**src/rtl/deserialize_pkg.sv**
```systemverilog
// Shared constants and helpers for the deserialize slice.
// Optional early end-of-transfer support is enabled with DESERIALIZE_EOT_EN.
package deserialize_pkg;

`ifdef DESERIALIZE_EOT_EN
  localparam int EOT_W = 1;
`else
  localparam int EOT_W = 0;
`endif

  function automatic int cnt_width(input int ratio);
    int w;
    w = $clog2(ratio);
    return (w < 1) ? 1 : w;
  endfunction

endpackage

```
**src/rtl/deserialize_if.sv**
```systemverilog
// Data/valid/ready stream interface used on both sides of the deserializer.
interface dti #(
  parameter int W = 8
) ();
  logic [W-1:0] data;
  logic         valid;
  logic         ready;

  modport producer (output data, output valid, input ready);
  modport consumer (input data, input valid, output ready);
endinterface

```
**src/rtl/deserialize_word_reg.sv**
```systemverilog
// Output holding register: loads a complete word and presents it on a dti stream.
// out_free_o tells the loader a word may be written this cycle without loss.
module dti_word_reg #(
  parameter int W = 32
) (
  input  logic         clk,
  input  logic         rst,
  input  logic         load_i,
  input  logic [W-1:0] data_i,
  dti.producer         out,
  output logic         out_free_o
);

  logic         valid_q;
  logic [W-1:0] data_q;

  // A load wins over a consume so a same-cycle handoff leaves no bubble.
  always_ff @(posedge clk) begin
    if (rst) begin
      valid_q <= 1'b0;
    end else if (load_i) begin
      valid_q <= 1'b1;
    end else if (valid_q && out.ready) begin
      valid_q <= 1'b0;
    end else begin
      valid_q <= valid_q;
    end
  end

  // Payload register, only written on a load.
  always_ff @(posedge clk) begin
    if (load_i) begin
      data_q <= data_i;
    end else begin
      data_q <= data_q;
    end
  end

  assign out.valid  = valid_q;
  assign out.data   = data_q;
  assign out_free_o = ~valid_q | out.ready;

endmodule

```
**src/rtl/deserialize.sv**
```systemverilog
// Gathers DOUT/DIN chunks (LSB first) into one DOUT-bit word on a dti stream.
// With DESERIALIZE_EOT_EN each chunk carries an eot MSB that ends the word early.
module deserialize
  import deserialize_pkg::*;
#(
  parameter int DIN  = 8,
  parameter int DOUT = 32
) (
  input  logic clk,
  input  logic rst,
  dti.consumer din,
  dti.producer dout
);

  localparam int RATIO = DOUT / DIN;
  localparam int CW    = cnt_width(RATIO);
  localparam int AW    = (RATIO - 1) * DIN;

  generate
    if (DIN < 1 || (DOUT % DIN) != 0 || (DOUT / DIN) < 2) begin : g_bad_params
      $error("deserialize: DOUT must be a multiple of DIN with DOUT/DIN >= 2");
    end
  endgenerate

  logic [CW-1:0]         cnt_q, cnt_d;
  logic [AW-1:0]         acc_q, acc_d;
  logic [DIN-1:0]        payload_s;
  logic [DOUT-1:0]       data_s;
  logic [DOUT+EOT_W-1:0] word_s;
  logic                  last_s, eot_s, complete_s, accept_s, load_s, out_free_s;

  assign payload_s = din.data[DIN-1:0];
  assign last_s    = (cnt_q == CW'(RATIO - 1));
`ifdef DESERIALIZE_EOT_EN
  assign eot_s     = din.data[DIN];
  assign word_s    = {eot_s, data_s};
`else
  assign eot_s     = 1'b0;
  assign word_s    = data_s;
`endif
  assign complete_s = last_s | eot_s;
  assign din.ready  = ~complete_s | out_free_s;
  assign accept_s   = din.valid & din.ready;
  assign load_s     = accept_s & complete_s;

  // Word assembly: filled slots from acc, current chunk at cnt, zeros above it.
  always_comb begin
    data_s = {DOUT{1'b0}};
    for (int k = 0; k < RATIO - 1; k++) begin
      data_s[k*DIN +: DIN] = (k < int'(cnt_q)) ? acc_q[k*DIN +: DIN] : {DIN{1'b0}};
    end
    for (int k = 0; k < RATIO; k++) begin
      data_s[k*DIN +: DIN] = (k == int'(cnt_q)) ? payload_s : data_s[k*DIN +: DIN];
    end
  end

  // Next-state for the chunk index and the partial-word accumulator.
  always_comb begin
    acc_d = acc_q;
    cnt_d = cnt_q;
    for (int k = 0; k < RATIO - 1; k++) begin
      acc_d[k*DIN +: DIN] = (accept_s && !complete_s && k == int'(cnt_q))
                            ? payload_s : acc_q[k*DIN +: DIN];
    end
    if (accept_s) begin
      cnt_d = complete_s ? {CW{1'b0}} : cnt_q + CW'(1);
    end else begin
      cnt_d = cnt_q;
    end
  end

  // Chunk index register.
  always_ff @(posedge clk) begin
    if (rst) begin
      cnt_q <= {CW{1'b0}};
    end else begin
      cnt_q <= cnt_d;
    end
  end

  // Accumulator holds data only; stale slots are masked at assembly.
  always_ff @(posedge clk) begin
    acc_q <= acc_d;
  end

  dti_word_reg #(
    .W (DOUT + EOT_W)
  ) u_word_reg (
    .clk        (clk),
    .rst        (rst),
    .load_i     (load_s),
    .data_i     (word_s),
    .out        (dout),
    .out_free_o (out_free_s)
  );

endmodule

```
**src/flat_wrapper.sv**
```systemverilog
// flat-port wrapper written by rule: the top's interface ports become plain ports
module deserialize_flat import deserialize_pkg::*;
#(
  parameter int DIN  = 8,
  parameter int DOUT = 32
)
  (clk, rst, din_data, din_valid, din_ready, dout_data, dout_valid, dout_ready);
  dti #(.W((8 + EOT_W))) din_i ();
  dti #(.W((32 + EOT_W))) dout_i ();
  input  logic clk;
  input  logic rst;
  input wire logic [$bits(din_i.data)-1:0] din_data;
  input wire logic [$bits(din_i.valid)-1:0] din_valid;
  output wire logic [$bits(din_i.ready)-1:0] din_ready;
  output wire logic [$bits(dout_i.data)-1:0] dout_data;
  output wire logic [$bits(dout_i.valid)-1:0] dout_valid;
  input wire logic [$bits(dout_i.ready)-1:0] dout_ready;
  assign din_i.data = din_data;
  assign din_i.valid = din_valid;
  assign din_ready = din_i.ready;
  assign dout_data = dout_i.data;
  assign dout_valid = dout_i.valid;
  assign dout_i.ready = dout_ready;
  deserialize #(.DIN(DIN), .DOUT(DOUT)) u_core (.clk(clk), .rst(rst), .din(din_i), .dout(dout_i));
endmodule
```
**config.mk**
```make
export PLATFORM = asap7
export DESIGN_NAME = deserialize_flat
export DESIGN_NICKNAME = d
export VERILOG_FILES = /design/src/rtl/deserialize_pkg.sv /design/src/rtl/deserialize_if.sv /design/src/rtl/deserialize_word_reg.sv /design/src/rtl/deserialize.sv /design/src/flat_wrapper.sv
export SDC_FILE = /design/constraint.sdc
export NUM_CORES = 1
export LEC_CHECK = 0
export ABC_AREA = 1
export CAP_MARGIN = 20
export CORE_MARGIN = 1
export CORE_UTILIZATION = 48
export CORNER = BC
export CTS_CLUSTER_SIZE = 25
export DETAILED_ROUTE_END_ITERATION = 8
export DONT_BUFFER_PORTS = 1
export PLACE_DENSITY_LB_ADDON = 0.25
export RECOVER_POWER = 50
export REMOVE_ABC_BUFFERS = 1
export SYNTH_ARGS = -nofsm -noshare
export SYNTH_HDL_FRONTEND = slang
export SYNTH_HIERARCHICAL = 1
export SYNTH_MINIMUM_KEEP_SIZE = 0
export SYNTH_SLANG_ARGS = --single-unit
```
**constraint.sdc**
```tcl
# times in ps, capacitances in fF
create_clock -name clk -period 461 [get_ports clk]
set_clock_uncertainty 20 [all_clocks]
set_input_delay 92.2 -clock clk [delete_from_list [all_inputs] [get_ports clk]]
set_output_delay 92.2 -clock clk [all_outputs]
set_load 2 [all_outputs]
```
**asap7_excerpts/config.mk**
```make
# Some lines of asap7/config.mk
# The design's config.mk overrides what is set with ?=.
export DONT_USE_CELLS          = *x1p*_ASAP7* *xp*_ASAP7*
export DONT_USE_CELLS          += SDF* ICG*
export MIN_ROUTING_LAYER       ?= M2
export MIN_CLK_ROUTING_LAYER   ?= M4
export MAX_ROUTING_LAYER       ?= M7
```
**asap7_excerpts/tech.lef**
```lef
# Some lines of asap7/lef/asap7_tech_1x_201209.lef
LAYER M2
  TYPE ROUTING ;
  DIRECTION HORIZONTAL ;
  WIDTH 0.018 ;
  PITCH 0.045 0.036 ;
END M2
LAYER M3
  TYPE ROUTING ;
  DIRECTION VERTICAL ;
  PITCH 0.036 ;
  WIDTH 0.018 ;
END M3
LAYER M4
  TYPE ROUTING ;
  DIRECTION HORIZONTAL ;
  PITCH 0.048 ;
  WIDTH 0.024 ;
END M4
LAYER M5
  TYPE ROUTING ;
  DIRECTION VERTICAL ;
  PITCH 0.048 ;
  WIDTH 0.024 ;
END M5
LAYER M6
  TYPE ROUTING ;
  DIRECTION HORIZONTAL ;
  PITCH 0.064 ;
  WIDTH 0.032 ;
END M6
LAYER M7
  TYPE ROUTING ;
  DIRECTION VERTICAL ;
  PITCH 0.064 ;
  WIDTH 0.032 ;
  TYPE ROUTING ;
  DIRECTION VERTICAL ;
END M7
# Some lines of asap7/lef/asap7sc7p5t_28_R_1x_220121a.lef
SITE asap7sc7p5t
  CLASS CORE ;
  SIZE 0.054 BY 0.270 ;
END asap7sc7p5t
```
**asap7_excerpts/setRC.tcl**
```tcl
# Some lines of asap7/setRC.tcl
# Resistance in kohm and capacitance in fF, per um of wire. Final timing uses extracted values instead.
set_layer_rc -layer M2 -resistance 4.62311E-02 -capacitance 1.84542E-01
set_layer_rc -layer M3 -resistance 3.63251E-02 -capacitance 1.53955E-01
set_layer_rc -layer M4 -resistance 2.03083E-02 -capacitance 1.89434E-01
set_layer_rc -layer M5 -resistance 1.93005E-02 -capacitance 1.71593E-01
set_layer_rc -layer M6 -resistance 1.18619E-02 -capacitance 1.76146E-01
set_layer_rc -layer M7 -resistance 1.25311E-02 -capacitance 1.47030E-01
set_wire_rc -signal -resistance 3.23151E-02 -capacitance 1.73323E-01
set_wire_rc -clock -resistance 5.13971E-02 -capacitance 1.44549E-01
```
**asap7_excerpts/cells.lib**
```liberty
/* An excerpt, not the whole library; the values are those that the flow read. Cells: for some kinds
   of gate, the type with the most instances after synthesis (run 1). Some cells of the worst setup
   path after synthesis (run 1) are included. Some of that path's arcs have their delay table, in
   full. Further tables are examples, with their first few index points only. All files have the
   units and conditions of the first. Other cells, attributes and tables are omitted. */
/* asap7/lib/NLDM/asap7sc7p5t_INVBUF_RVT_FF_nldm_220122.lib.gz */
library (asap7sc7p5t_INVBUF_RVT_FF_nldm_211120) {
  delay_model : table_lookup;
  capacitive_load_unit (1,ff);
  leakage_power_unit : "1pW";
  time_unit : "1ps";
  voltage_unit : "1V";
  input_threshold_pct_fall : 50;
  input_threshold_pct_rise : 50;
  nom_temperature : 0;
  nom_voltage : 0.77;
  output_threshold_pct_fall : 50;
  output_threshold_pct_rise : 50;
  slew_lower_threshold_pct_fall : 10;
  slew_lower_threshold_pct_rise : 10;
  slew_upper_threshold_pct_fall : 90;
  slew_upper_threshold_pct_rise : 90;
  operating_conditions (PVT_0P77V_0C) {
    process : 1;
    temperature : 0;
    voltage : 0.77;
  }
  lu_table_template (delay_template_7x7_x1) {
    variable_1 : input_net_transition;
    variable_2 : total_output_net_capacitance;
  }
  cell (INVx1_ASAP7_75t_R) {
    area : 0.04374;
    leakage_power () {
      value : 32.6162;
    }
    pin (Y) {
      direction : output;
      function : "!A";
      timing () {
        related_pin : "A";
        timing_sense : negative_unate;
        timing_type : combinational;
        cell_fall (delay_template_7x7_x1) {
          index_1 ("5, 10, 20, 40, 80, 160, 320");
          index_2 ("0.72, 1.44, 2.88, 5.76, 11.52, 23.04, 46.08");
          values ( \
            "4.69356, 6.37879, 9.72935, 16.3992, 29.7051, 56.2699, 109.458", \
            "5.91043, 7.93671, 11.3697, 17.9746, 31.2557, 57.8164, 110.967", \
            "7.4414, 10.1602, 14.3589, 21.2492, 34.4354, 61.0358, 114.182", \
            "9.35102, 13.0167, 18.6943, 27.2499, 40.9069, 67.4718, 120.526", \
            "11.6061, 16.525, 24.021, 35.6269, 53.035, 80.1167, 133.667", \
            "14.0438, 20.6049, 30.6629, 45.8437, 69.4384, 104.651, 159.314", \
            "15.9662, 24.7547, 38.2493, 58.9832, 90.5531, 137.12, 207.424" \
          );
        }
      }
    }
    pin (A) {
      direction : input;
      capacitance : 0.683716;
    }
  }
}
/* asap7/lib/NLDM/asap7sc7p5t_OA_RVT_FF_nldm_211120.lib.gz */
library (asap7sc7p5t_OA_RVT_FF_nldm_211120) {
  cell (OAI21x1_ASAP7_75t_R) {
    area : 0.11664;
    leakage_power () {
      value : 91.5746;
    }
    pin (Y) {
      direction : output;
      function : "(!A1 * !A2) + (!B)";
    }
    pin (A1) {
      direction : input;
      capacitance : 1.23921;
    }
    pin (A2) {
      direction : input;
      capacitance : 1.07892;
    }
    pin (B) {
      direction : input;
      capacitance : 1.37889;
    }
  }
}
/* asap7/lib/NLDM/asap7sc7p5t_SIMPLE_RVT_FF_nldm_211120.lib.gz */
library (asap7sc7p5t_SIMPLE_RVT_FF_nldm_250407) {
  lu_table_template (delay_template_7x7) {
    variable_1 : input_net_transition;
    variable_2 : total_output_net_capacitance;
  }
  cell (NAND2x1_ASAP7_75t_R) {
    area : 0.08748;
    cell_leakage_power : 73.0228;
    leakage_power () {
      value : 73.0228;
    }
    pin (Y) {
      direction : output;
      function : "(!A) + (!B)";
      timing () {
        related_pin : "A";
        timing_sense : negative_unate;
        timing_type : combinational;
        cell_rise (delay_template_7x7) {
          index_1 ("5, 10, 20, 40, 80, 160, 320");
          index_2 ("0.72, 1.44, 2.88, 5.76, 11.52, 23.04, 46.08");
          values ( \
            "7.75494, 9.7572, 13.6493, 21.2951, 36.4812, 66.7706, 127.311", \
            "9.39398, 11.4082, 15.3268, 23.0008, 38.2052, 68.507, 129.047", \
            "12.2943, 14.6909, 18.764, 26.4519, 41.6977, 72.0438, 132.584", \
            "16.4925, 19.5726, 24.8797, 33.49, 48.736, 79.0879, 139.679", \
            "22.6271, 26.6672, 33.6571, 44.9163, 62.784, 93.2773, 153.858", \
            "31.9254, 37.2873, 46.4897, 61.2265, 84.8613, 121.191, 182.38", \
            "47.13, 54.009, 65.6682, 85.2453, 116.418, 164.373, 238.201" \
          );
        }
      }
      timing () {
        related_pin : "B";
        timing_sense : negative_unate;
        timing_type : combinational;
        cell_rise (delay_template_7x7) {
          index_1 ("5, 10, 20, 40, 80, 160, 320");
          index_2 ("0.72, 1.44, 2.88, 5.76, 11.52, 23.04, 46.08");
          values ( \
            "6.22961, 8.31209, 12.2772, 19.9626, 35.14, 65.3641, 125.764", \
            "7.80387, 9.91639, 13.8902, 21.6295, 36.8554, 67.1283, 127.512", \
            "10.0462, 12.84, 17.2648, 25.0184, 40.2995, 70.6058, 131.058", \
            "13.3297, 16.99, 22.7989, 31.8865, 47.2529, 77.6117, 138.115", \
            "18.2496, 23.0692, 30.6842, 42.7136, 61.0688, 91.7357, 152.261", \
            "25.8527, 32.0535, 42.1948, 58.0262, 82.2779, 119.461, 180.477", \
            "38.1517, 46.3585, 59.5284, 80.5217, 112.785, 161.697, 236.168" \
          );
        }
      }
    }
    pin (A) {
      direction : input;
      capacitance : 1.07898;
    }
    pin (B) {
      direction : input;
      capacitance : 1.08055;
    }
  }
  cell (NOR2x1_ASAP7_75t_R) {
    area : 0.08748;
    cell_leakage_power : 45.8729;
    leakage_power () {
      value : 45.8729;
    }
    pin (Y) {
      direction : output;
      function : "(!A * !B)";
    }
    pin (A) {
      direction : input;
      capacitance : 1.08944;
    }
    pin (B) {
      direction : input;
      capacitance : 1.10419;
    }
  }
}
/* asap7/lib/NLDM/asap7sc7p5t_SEQ_RVT_FF_nldm_220123.lib */
library (asap7sc7p5t_SEQ_RVT_FF_nldm_220123) {
  power_lut_template (passive_power_template_7x1) {
    variable_1 : input_transition_time;
  }
  cell (DFFHQNx1_ASAP7_75t_R) {
    area : 0.2916;
    leakage_power () {
      value : 150.698;
    }
    pin (QN) {
      direction : output;
      function : "IQN";
    }
    pin (CLK) {
      direction : input;
      capacitance : 0.52201;
      internal_power () {
        when : "(!D * !QN)";
        fall_power (passive_power_template_7x1) {
          index_1 ("5, 10");
          values ( \
            "0.729938, 0.724046" \
          );
        }
      }
    }
    pin (D) {
      direction : input;
      capacitance : 0.62135;
    }
    ff (IQN,IQNN) {
      clocked_on : "CLK";
      next_state : "!D";
    }
  }
}
```
## Word-level counts from Yosys, hierarchy flattened

Cells that the tools add are included.

- Bits in registers: 59
- Input bits: 12
- Output and inout port bits: 34
- Logic and storage cells: 38

- Add/subtract/negate cells: 1
- Magnitude comparators: 3
- Eq/ne operators: 4
- Muxes and demuxes: 9
- Bitwise operators: 6
- Reductions and logical operators: 8

Operator list:

| cell | count |
|---|---|
| 8-bit 2-to-1 mux | 6 |
| 1-bit logical AND | 5 |
| 2-bit equality test (first input constant) | 2 |
| 1-bit by 2-bit < comparator with 1-bit output (first input constant) | 2 |
| 2-bit by 1-bit adder with 2-bit output (second input constant) | 1 |
| 1-bit AND | 2 |
| 1-bit by 2-bit equality test with 1-bit output (first input constant) | 1 |
| 2-bit equality test (second input constant) | 1 |
| 2-bit logical NOT | 1 |
| 2-bit < comparator (first input constant) | 1 |
| 1-bit 2-to-1 mux | 2 |
| 2-bit 2-to-1 mux | 1 |
| 1-bit NOT | 2 |
| 1-bit OR | 2 |
| 2-bit nonzero test | 1 |
| 1-bit logical NOT | 1 |

## Logic depth before layout (Yosys ltp)

Gate-level depths: netlist (run 1).

- Depth in word-level cells: 6
- Mapped depth: 8
- Gate-level depth less buffers: 6

## Cells and area by module

The synthesis (run 1) kept the hierarchy.

By module, submodules not included:

| module | times used | cells each | area each (um2) | sequential area each (um2) |
|---|---|---|---|---|
| deserialize | 1 | 195 | 25.734 | 7.582 |
| dti_word_reg | 1 | 141 | 19.056 | 9.623 |

## Least setup slack after synthesis (run 1)

Ideal clock, no wire load.

- Kind: input to output
- Start: in dout_ready
- End: out din_ready
- Data arrival time: 134.1 ps
- Required time: 348.8 ps
- Slack: 214.7 ps
- Cell stages on the path: 4
- Buffers on the path: 0
- Cell sequence: INVx1 NAND2x1 INVx1 NAND2x1

- Word-level cells in the longest chain between the ends: 2

RTL lines:

| what | line | text |
|---|---|---|
| start, declared | flat_wrapper.sv:17 | `input wire logic [$bits(dout_i.ready)-1:0] dout_ready;` |
| 1-bit OR | deserialize_word_reg.sv:41 | `assign out_free_o = ~valid_q \| out.ready;` |
| named net u_core.out_free_s | deserialize.sv:30 | `logic last_s, eot_s, complete_s, accept_s, load_s, out_free_s;` |
| 1-bit OR | deserialize.sv:42 | `assign din.ready = ~complete_s \| out_free_s;` |
| end, declared | flat_wrapper.sv:14 | `output wire logic [$bits(din_i.ready)-1:0] din_ready;` |

The timed path passes the listed nets, and every way through them passes these cells.

## Worst setup path in the final report (run 1)

- Start: reg u_core.cnt_q[1]
- End: out din_ready

- Word-level cells in the longest chain between the ends: 3

RTL lines:

| what | line | text |
|---|---|---|
| start, declared | deserialize.sv:25 | `logic [CW-1:0] cnt_q, cnt_d;` |
| start signal, assigned | deserialize.sv:75 | `cnt_q <= {CW{1'b0}};` |
| start signal, assigned | deserialize.sv:77 | `cnt_q <= cnt_d;` |
| 2-bit equality test | deserialize.sv:33 | `assign last_s = (cnt_q == CW'(RATIO - 1));` |
| 1-bit NOT | deserialize.sv:42 |  |
| 1-bit OR | deserialize.sv:42 |  |

Every way passes these cells.

## Cells and area after synthesis (run 1), for the excerpt's cell types

Cells by type:

| cell | count | total area (um2) |
|---|---|---|
| INVx1 | 69 | 3.018 |
| OAI21x1 | 65 | 7.582 |
| DFFHQNx1 | 59 | 17.204 |
| NAND2x1 | 48 | 4.199 |
| NOR2x1 | 10 | 0.875 |
| types not in the excerpt (16) | 85 | 11.912 |
| total | 336 | 44.790 |

## Cell delays on the worst setup path before layout (run 1)

Ideal clock, no wire load.

- Kind: input to output
- Arrival at the input port: 92.2 ps

Arc by arc:

| cell | arc | edges | input transition (ps) | output load (fF) | cell delay (ps) |
|---|---|---|---|---|---|
| INVx1 | A -> Y | rise -> fall | 0.0 | 1.08 | 4.1 |
| NAND2x1 | B -> Y | fall -> rise | 5.9 | 2.85 | 12.5 |
| INVx1 | A -> Y | rise -> fall | 23.5 | 1.05 | 9.1 |
| NAND2x1 | A -> Y | fall -> rise | 10.8 | 3.09 | 16.2 |

- Data arrival time: 134.1 ps
- Required time: 348.8 ps
- Slack: 214.7 ps

==> results_dict.tcl, run 1 <==
set metrics [dict create \
    wirelength_m2_um 273 \
    power_density_mw_per_mm2 14500 \
    postSynthAreaPerCell_um2 0.133 \
    hold_depth 1 \
    fin_tns_setup_ps 0 \
    drive_above_1_share_pct 13.6 \
    floorplan.die.width_um 11.7 \
    clock_path_buffers 2 \
    antenna_diode_instance_count 0 \
    holdCritPathClass "register to register" \
    path_max_fanout 14 \
    crit_start "u_core/cnt_q[1]" \
    r2r-end "u_core/u_word_reg/out.data[28]" \
    post_cts_resized 0 \
    share_of_the_yosys_chip_area_belonging_to_registers_pct 38.4 \
    yosysWarningCount 34 \
    timing.max_slew.rel_slack_pct 42.3 \
    crit_path_max_incr_delay_ps 56 \
    io_pins 46 \
    setup_viol 0 \
    cp_data_required_time_ps 349 \
    via_count_of_the_first_global_routing_pass 2423 \
    worst_setup_path_start_kind "register" \
    post_cts.repair.setup_buffers 0 \
    utilization_after_layout_pct 50.0 \
    hold_viol 0 \
    vias_per_cell 6.04 \
    layout_common_cells "69 x INVx1, 65 x OAI21x1, 59 x DFFHQNx1, 51 x NAND2x1" \
    wire_length_of_the_first_global_routing_pass_um 1090 \
    ys_types 21 \
    floorplan.initialDensity_pct 49.3 \
    maxSlewViolCount 0 \
    fin_nets 344 \
    floorplan.rows 35 \
    tritoncts.num_buffers 9 \
    vdd_ir_drop_max_v 0.00297 \
    detail-route-antenna-nets 0 \
    synth-seq-cells 59 \
    crit_path_top_delay_cell "DFFHQNx1" \
    maxClockFrequency_mhz 3110 \
    drt-wirelength-per-cell_um 1.58 \
    gpl.final_weighted_congestion 0.524 \
    postLayoutCellArea_um2 45.4 \
    path_cells "BUFx2 -> NOR2x2 -> NAND2x1" \
    dr.pass1.iters 4 \
    worst-slew-pin-transition_ps 185 \
    wl_m4_um 56 \
    die_height_um 11.7 \
    r2r_slack_ps 152 \
    crit_type "register to output pin" \
    dp.final_hpwl_um 455 \
    dieArea_um2 136 \
    core_outline_area_um2 90.8 \
    cts_num_sinks 59 \
    syn_area_um2 44.8 \
    cp_arrival_ps 210 \
    grt_start_max_net_pins 45 \
    nFillCells 484 \
    layout.cells.most_common "INVx1" \
    outcome "complete, no violations" \
    maxCapViolCount 0 \
    final_period_minus_worst_setup_slack_ps 322 \
    crit-reg2reg-launch "u_core/cnt_q[0]" \
    place_area_um2 44.2 \
    drc_markers 0 \
    syn_inst 336 \
    p_leak_uw 0.0241 \
    clk_pin_slew_worst_paths_ps 22 \
    drt_iter0_drc 71 \
    reg2regPathDepth 6 \
    holdCritStartpoint "u_core/u_word_reg/out.data[19]" \
    total_wirelength_um 644 \
    routed-wl-m3_um 268 \
    grt_use_total_pct 6.24 \
    timing.critical_path.to_type "output pin" \
    number_of_buffers_inserted_by_hold_repair_at_cts 0 \
    syn2layout_area_growth_pct 1.40 \
    root_buffer "BUFx2" \
    place.port_buffers 0 \
    min_period_over_period_pct 69.8 \
    end_point_of_the_most_critical_hold_path "u_core/u_word_reg/out.data[19]" \
    grt.overflow.total 0 \
    tritoncts_clock_tree "built" \
    clk_latency_ps 44 \
    rsz0062_at_grt "no" \
    h_tree_lvl_count 3 \
    vias 2458 \
]
==> sequential cells by signal, indices dropped and copies added, names as in the netlist <==
signal	count
u_core/u_word_reg/out.data	32
u_core/acc_q	24
u_core/cnt_q	2
u_core/u_word_reg/out.valid	1
==> cells by family after synthesis <==
logic type	Yosys count	synth area share, %
AO/OA/AOI/OAI	91	24.3
flip-flops	59	38.4
XOR/XNOR	1	0.358
AND/OR/NAND/NOR	94	22.7
buffers and inverters	91	14.2
==> cell usage after synthesis, drive strengths merged <==
cell type,n,share of area [%]
OAI22,16,5.2
NOR2,13,2.9
AO21,8,1.7
AOI21,2,0.52
XOR2,1,0.36
AND2,9,1.8
OAI21,65,17
BUF,18,6.5
INV,73,7.6
NAND2,55,12
NAND3,17,6.4
DFFHQN,59,38
==> worst max-delay path: cells and delay by family, from the launching register on <==
| kind | cells | cell delay (ps) |
|---|---|---|
| flip-flops | 1 | 56 |
| AND/OR/NAND/NOR | 2 | 59 |
| buffers and inverters | 1 | 47 |
==> area by class of cell <==
| cell class | instances | area (µm²) | area share, % |
|---|---|---|---|
| clock buffers | 15 | 1.30 | 2.86 |
| well taps | 70 | 2.04 | 4.49 |
| flip-flops and latches | 59 | 17.2 | 37.9 |
| clock inverters | 1 | 0.0729 | 0.161 |
| inverters | 73 | 3.43 | 7.54 |
| repair buffers | 3 | 0.248 | 0.546 |
| multi-input cells | 186 | 21.1 | 46.5 |
==> how the worst max path moves through the flow <==
stage	slack [ps]	end	cells after the start
floorplan	47	u_core/u_word_reg/out.data[26]	5
global placement	147	u_core/u_word_reg/out.data[28]	7
detailed placement	145	u_core/u_word_reg/out.data[21]	7
CTS	148	din_ready	2
global route	130	din_ready	3
finish	139	din_ready	3
==> routing by layer <==
metal  part of all wire, %  GRT usage, %
M2                      42          14.0
M7                       0             0
M4                     8.7          2.87
M3                      42          10.6
M5                     7.1          3.67
M6                       0             0
==> per-stage QoR <==
step	worst slack, ps	std cells	hold slack (ps)	power (µW)
2_1_floorplan	47.5	318	14.0	528
3_3_place_gp	147	391	14.8	541
3_5_place_dp	145	391	14.9	543
4_1_cts	148	407	15.5	664
5_1_grt	130	407	15.3	682
6_report	139	407	15.4	658
==> power breakdown <==
part | total [µW] | switching [µW] | internal, µW
clock network | 127 | 69.6 | 57.5
registers | 358 | 48.8 | 309
logic | 173 | 107 | 65.8
total | 658 | 225 | 433
Power figures use the tool's default switching activity.
==> run 2, diff against run 1 <==
- clock period: 461 -> 301 ps (I/O delays scaled with it)
==> run 2 against run 1 <==
- die area stayed put
- sequential power is 53% higher
- non-clock buffer count is 13 higher
- count of clock-buffer cells in the layout is 1 higher
- register-to-register slack worse by 95 ps
- core utilization is 1.5 points higher
- routed wire length is 4.7% higher
- first-iteration DRC count is 37% lower
- worst setup slack worse by 100 ps
- sequential share of layout area is 1.1 points lower
- largest cell class unchanged
==> results_dict.tcl, run 2 (synthesized netlist as in run 1, its figures left out) <==
set metrics [dict create \
    crit_type "register to output pin" \
    via_count_of_the_first_global_routing_pass 2377 \
    place.port_buffers 0 \
    vdd_ir_drop_max_v 0.00544 \
    wl_m4_um 51 \
    timing.max_slew.rel_slack_pct 55.0 \
    share_comb_of_total_power_pct 26.3 \
    maxSlewViolCount 0 \
    reg2regPathDepth 7 \
    report.power.total_uw 1040 \
    total_wirelength_um 674 \
    holdCritPathClass "input pin to register" \
    vias_per_cell 6.03 \
    h_tree_lvl_count 3 \
    floorplan.initialDensity_pct 49.3 \
    drt-wirelength-per-cell_um 1.60 \
    setup_viol 0 \
    clk_pin_slew_worst_paths_ps 22 \
    grt_use_total_pct 6.41 \
    layout_common_cells "69 x INVx1, 65 x OAI21x1, 59 x DFFHQNx1, 50 x NAND2x1, 24 x BUFx2" \
    cp_arrival_ps 185 \
    drive_above_1_share_pct 16.9 \
    routed-wl-m3_um 283 \
    cts_num_sinks 59 \
    grt.overflow.total 0 \
    worst-slew-pin-transition_ps 144 \
    detail-route-antenna-nets 0 \
    hold_depth 2 \
    io_pins 46 \
    outcome "complete, no violations" \
    syn2layout_area_growth_pct 4.43 \
    floorplan.rows 35 \
    die_height_um 11.7 \
    cp_data_required_time_ps 221 \
    swShare_pct 33.6 \
    rsz0062_at_grt "no" \
    wire_length_of_the_first_global_routing_pass_um 1110 \
    wirelength_m2_um 300 \
    core_outline_area_um2 90.8 \
    dr.pass1.iters 3 \
    power_density_mw_per_mm2 22200 \
    switchingPower_uw 348 \
    vias 2532 \
    tritoncts_clock_tree "built" \
    fin_nets 357 \
    root_buffer "BUFx2" \
    fin_hold_ws_ps 2.31 \
    cell_internal_pwr_uw 689 \
    dp.final_hpwl_um 465 \
    timing.critical_path.to_type "output pin" \
    drt_iter0_drc 45 \
    worst_setup_path_start_kind "register" \
    final_period_minus_worst_setup_slack_ps 265 \
    hold_viol 0 \
    drc_markers 0 \
    clock_path_buffers 2 \
    antenna_diode_instance_count 0 \
    dieArea_um2 136 \
    path_max_fanout 10 \
    maxCapViolCount 0 \
    clock_power_share_pct 21.0 \
    power.share.sequential_pct 52.7 \
    largest_reg_flops 32 \
    clk_latency_ps 44 \
    floorplan.die.width_um 11.7 \
    layout.cells.most_common "INVx1" \
    tritoncts.num_buffers 9 \
    utilization_after_layout_pct 51.5 \
    maxClockFrequency_mhz 3770 \
    grt_start_max_net_pins 25 \
    p_leak_uw 0.0253 \
    gpl.final_weighted_congestion 0.513 \
    min_period_over_period_pct 88.2 \
]
[run 2: changes by cell type in the layout (fill, tap and decap cells not counted), sizes merged]
cell / delta
BUF: +14
INV: -1
[run 2: power groups by stage]
stage	Combinational (µW)	Clock, µW	Sequential [µW]
final	272	218	547
after global routing	289	230	554
after CTS	277	220	548
after detailed placement	271	0	561
after global placement	269	0	560
after floorplan	249	0	559
[run 2: final timing paths]
path / from / end / slack, ps
hold / removal: din_valid / u_core/acc_q[18] / 2
hold reg to reg: u_core/u_word_reg/out.data[31] / u_core/u_word_reg/out.data[31] / 15
setup reg to reg: u_core/u_word_reg/out.valid / u_core/u_word_reg/out.data[16] / 57
setup / recovery: u_core/cnt_q[0] / din_ready / 36
[run 2: routing by layer]
| metal | vias to the layer above | part of all wire (%) | global-route usage [%] |
|---|---|---|---|
| M1 | 1061 | - | - |
| M2 | 1337 | 45 | 15.2 |
| M3 | 96 | 42 | 10.9 |
| M4 | 38 | 7.6 | 2.19 |
| M5 | 0 | 5.6 | 3.55 |
| M6 | 0 | 0 | 0 |
| M7 | - | 0 | 0 |
[run 2: layout make-up]
cell class	count	area [µm²]
Inverter	73	3.43
Fill cell	512	44.1
Multi-Input combinational cell	186	21.1
Timing Repair Buffer	16	1.40
Tap cell	70	2.04
Sequential cell	59	17.2
Clock buffer	16	1.57
[run 2: through the flow]
stage	instance area (µm²)	setup TNS [ps]	worst slack [ps]	cells
floorplan	41.9	-3689	-113	318
global placement	44.6	0	71.3	393
detailed placement	44.6	0	67.9	393
CTS	46.8	0	40.6	418
global route	46.8	0	29.5	420
finish	46.8	0	35.7	420
[run 2: what timing repair did]
item                                    4_1_cts  5_1_grt
endpoints found under the hold margin        19        3
endpoints found under the setup margin        0        0
hold buffers                                  9        2
setup buffers                                 0        0
resized for setup                             0        0
[run 2: critical path: stages (launching register included)]
cell,delay (ps)
DFFHQNx1,56
BUFx2,36
NOR2x2,25
NAND2x1,23
==> run 3, diff against run 2 <==
- ABC_AREA: 1 -> not set
==> run 3 against run 2 <==
- final cell count decreased by 10%
- largest cell class is now flip-flops and latches
- sequential power is 24% lower
- flip-flop and latch count did not move
- power shrank 24%
- critical path depth grew 2
- combinational power decreased by 44%
- die area down 12%
- critical endpoint is now u_core/u_word_reg/out.data[13]
- non-clock buffer count is 3 lower
- critical path type is now register to register
==> results_dict.tcl, run 3 <==
set metrics [dict create \
    outcome "complete, no violations" \
    grt.overflow.total 0 \
    maxClockFrequency_mhz 4170 \
    core_outline_area_um2 77.0 \
    vdd_ir_drop_max_v 0.00353 \
    synth-seq-cells 59 \
    cp_data_required_time_ps 325 \
    vias_per_cell 6.25 \
    total_wirelength_um 642 \
    timing.critical_path.to "u_core/u_word_reg/out.data[13]" \
    synth_compound_area_share_pct 22.5 \
    crit-reg2reg-launch "u_core/cnt_q[0]" \
    timing.max_slew.rel_slack_pct 66.3 \
    post_cts.repair.setup_buffers 0 \
    tritoncts.num_buffers 9 \
    crit_type "register to register" \
    maxSlewViolCount 0 \
    ys_top_cells_by_area "DFFHQNx1 45%, AND2x2 9.3%, AO21x2 8.5%, INVx1 5.7%, AO21x1 5.4%" \
    crit_start "u_core/cnt_q[0]" \
    power_density_mw_per_mm2 19200 \
    clk_pin_slew_worst_paths_ps 21 \
    detail-route-antenna-nets 0 \
    cts_num_sinks 59 \
    grt_use_total_pct 6.78 \
    worst_setup_path_start_kind "register" \
    die_height_um 11.0 \
    drc_markers 0 \
    routed-wl-m3_um 274 \
    synth_top_area_share_pct 44.6 \
    r2r_slack_ps 61 \
    area_share_of_xor_xnor_cells_in_the_synthesized_design_pct 0 \
    ys.flop_type "DFFHQNx1" \
    dieArea_um2 120 \
    layout.cells.most_common "DFFHQNx1" \
    syn_area_um2 38.5 \
    gpl.final_weighted_congestion 0.508 \
    crit_path_max_incr_delay_ps 76 \
    place_area_um2 38.7 \
    floorplan.rows 32 \
    worst-slew-pin-transition_ps 108 \
    syn_inst 305 \
    cp_arrival_ps 263 \
    synthAdderAreaFrac_pct 0 \
    clock_path_buffers 2 \
    synth.most_common_cell "DFFHQNx1" \
    largest_reg_flops 32 \
    path_cells "INVx2 -> AND2x2 -> AO22x1 -> AND2x2 -> AO21x2" \
    io_pins 46 \
    crit_path_top_delay_cell "DFFHQNx1" \
    root_buffer "BUFx2" \
    wl_m4_um 59 \
    drive_above_1_share_pct 39.2 \
    layout_common_cells "59 x DFFHQNx1, 50 x INVx1, 41 x AND2x2, 32 x AO21x2, 24 x AO21x1" \
    antenna_diode_instance_count 0 \
    ys_types 23 \
    ys_top_cells_by_count "59 x DFFHQNx1, 50 x INVx1, 41 x AND2x2" \
    floorplan.die.width_um 11.0 \
    postSynthAreaPerCell_um2 0.126 \
    path_max_fanout 27 \
    syn2layout_area_growth_pct 6.02 \
    combinational_family_with_the_most_area_after_synthesis "compound AO/OA/AOI/OAI gates" \
    p_leak_uw 0.0254 \
    share_of_the_yosys_chip_area_belonging_to_registers_pct 44.6 \
    h_tree_lvl_count 3 \
    floorplan.initialDensity_pct 50.1 \
    synthSimpleGateAreaFrac_pct 21.2 \
    wire_length_of_the_first_global_routing_pass_um 1030 \
    vias 2363 \
    fin_nets 322 \
    reg2regPathDepth 5 \
    timing.critical_path.to_type "register" \
    r2r-end "u_core/u_word_reg/out.data[13]" \
    drt_iter0_drc 52 \
    nFillCells 424 \
    yosysWarningCount 34 \
    critical_path.most_common_cell "AND2x2" \
    tritoncts_clock_tree "built" \
    holdCritPathClass "input pin to register" \
    drt-wirelength-per-cell_um 1.70 \
    dp.final_hpwl_um 420 \
    maxCapViolCount 0 \
    via_count_of_the_first_global_routing_pass 2132 \
    setup_viol 0 \
    async_reset_ff_share_pct 0 \
    hold_viol 0 \
    clk_latency_ps 44 \
    min_period_over_period_pct 79.6 \
    dr.pass1.iters 2 \
    grt_start_max_net_pins 34 \
    yosys.area.top_type "DFFHQNx1" \
    final_period_minus_worst_setup_slack_ps 240 \
    postLayoutCellArea_um2 40.9 \
    rsz0062_at_grt "no" \
    fin_tns_setup_ps 0 \
    place.port_buffers 0 \
    wirelength_m2_um 284 \
]
[run 3: cell count changes after synthesis, sizes merged, moves of 17 or more]
cell and change:
NAND2 -38, AND2 +32, NAND3 -17, OAI21 -65, AO21 +48, INV -20
[run 3: worst min-delay path by stage]
stage	startpoint	to	slack (ps)	depth (start not counted)
finish	rst	u_core/u_word_reg/out.valid	3	2
global route	rst	u_core/u_word_reg/out.valid	1	2
CTS	rst	u_core/u_word_reg/out.valid	3	2
detailed placement	u_core/acc_q[12]	u_core/acc_q[12]	24	2
global placement	u_core/acc_q[10]	u_core/acc_q[10]	24	2
floorplan	u_core/acc_q[10]	u_core/acc_q[10]	23	2
[run 3: cells by family (layout without fill, tap and decap cells)]
family                 count (synthesis)  count (layout)
DFF                                   59              59
AOI/OAI and AO/OA                     84              84
buffers and inverters                 72              81
and+or+nand+nor                       90              90
[run 3: final cells by class]
type / count / area [µm²] / area share [%]
Sequential cell: 59 / 17.2 / 42.1
Multi-Input combinational cell: 174 / 16.9 / 41.3
Inverter: 53 / 2.38 / 5.82
Tap cell: 64 / 1.87 / 4.57
Clock buffer: 15 / 1.55 / 3.78
Timing Repair Buffer: 13 / 1.01 / 2.46
[run 3: worst max-delay path: cells and delay by family, from the launching register on]
kind / cells / cell delay [ps]
flip-flops: 1 / 76
AND/OR/NAND/NOR: 2 / 49
AO/OA/AOI/OAI: 2 / 38
buffers and inverters: 1 / 52
[run 3: per-stage QoR]
stage	setup slack, ps	util [%]	total power, µW	cells	hold slack [ps]
after floorplan	17.0	-	563	286	23.4
after global placement	63.4	50.2	576	354	24.4
after detailed placement	60.6	50.2	577	354	24.5
after CTS	64.0	53.1	788	378	2.76
after global routing	53.9	53.1	807	378	1.02
final	61.4	53.1	785	378	3.35
[run 3: routing by layer]
layer	vias up	part of all wire, %	global-route usage, %
M7	-	0	0
M6	0	0	0
M5	0	3.9	2.62
M4	33	9.2	2.89
M3	120	43	12.0
M2	1215	44	15.9
M1	995	-	-
[run 3: timing repair]
action	4_1_cts	5_1_grt
hold buffers	9	0
hold endpoints to repair	11	0
resized for setup	0	0
[run 3: where the power goes]
part           internal, µW  total, µW  switching (µW)
clock network           112        217             105
logic                  73.5        151            77.6
registers               389        417            27.3
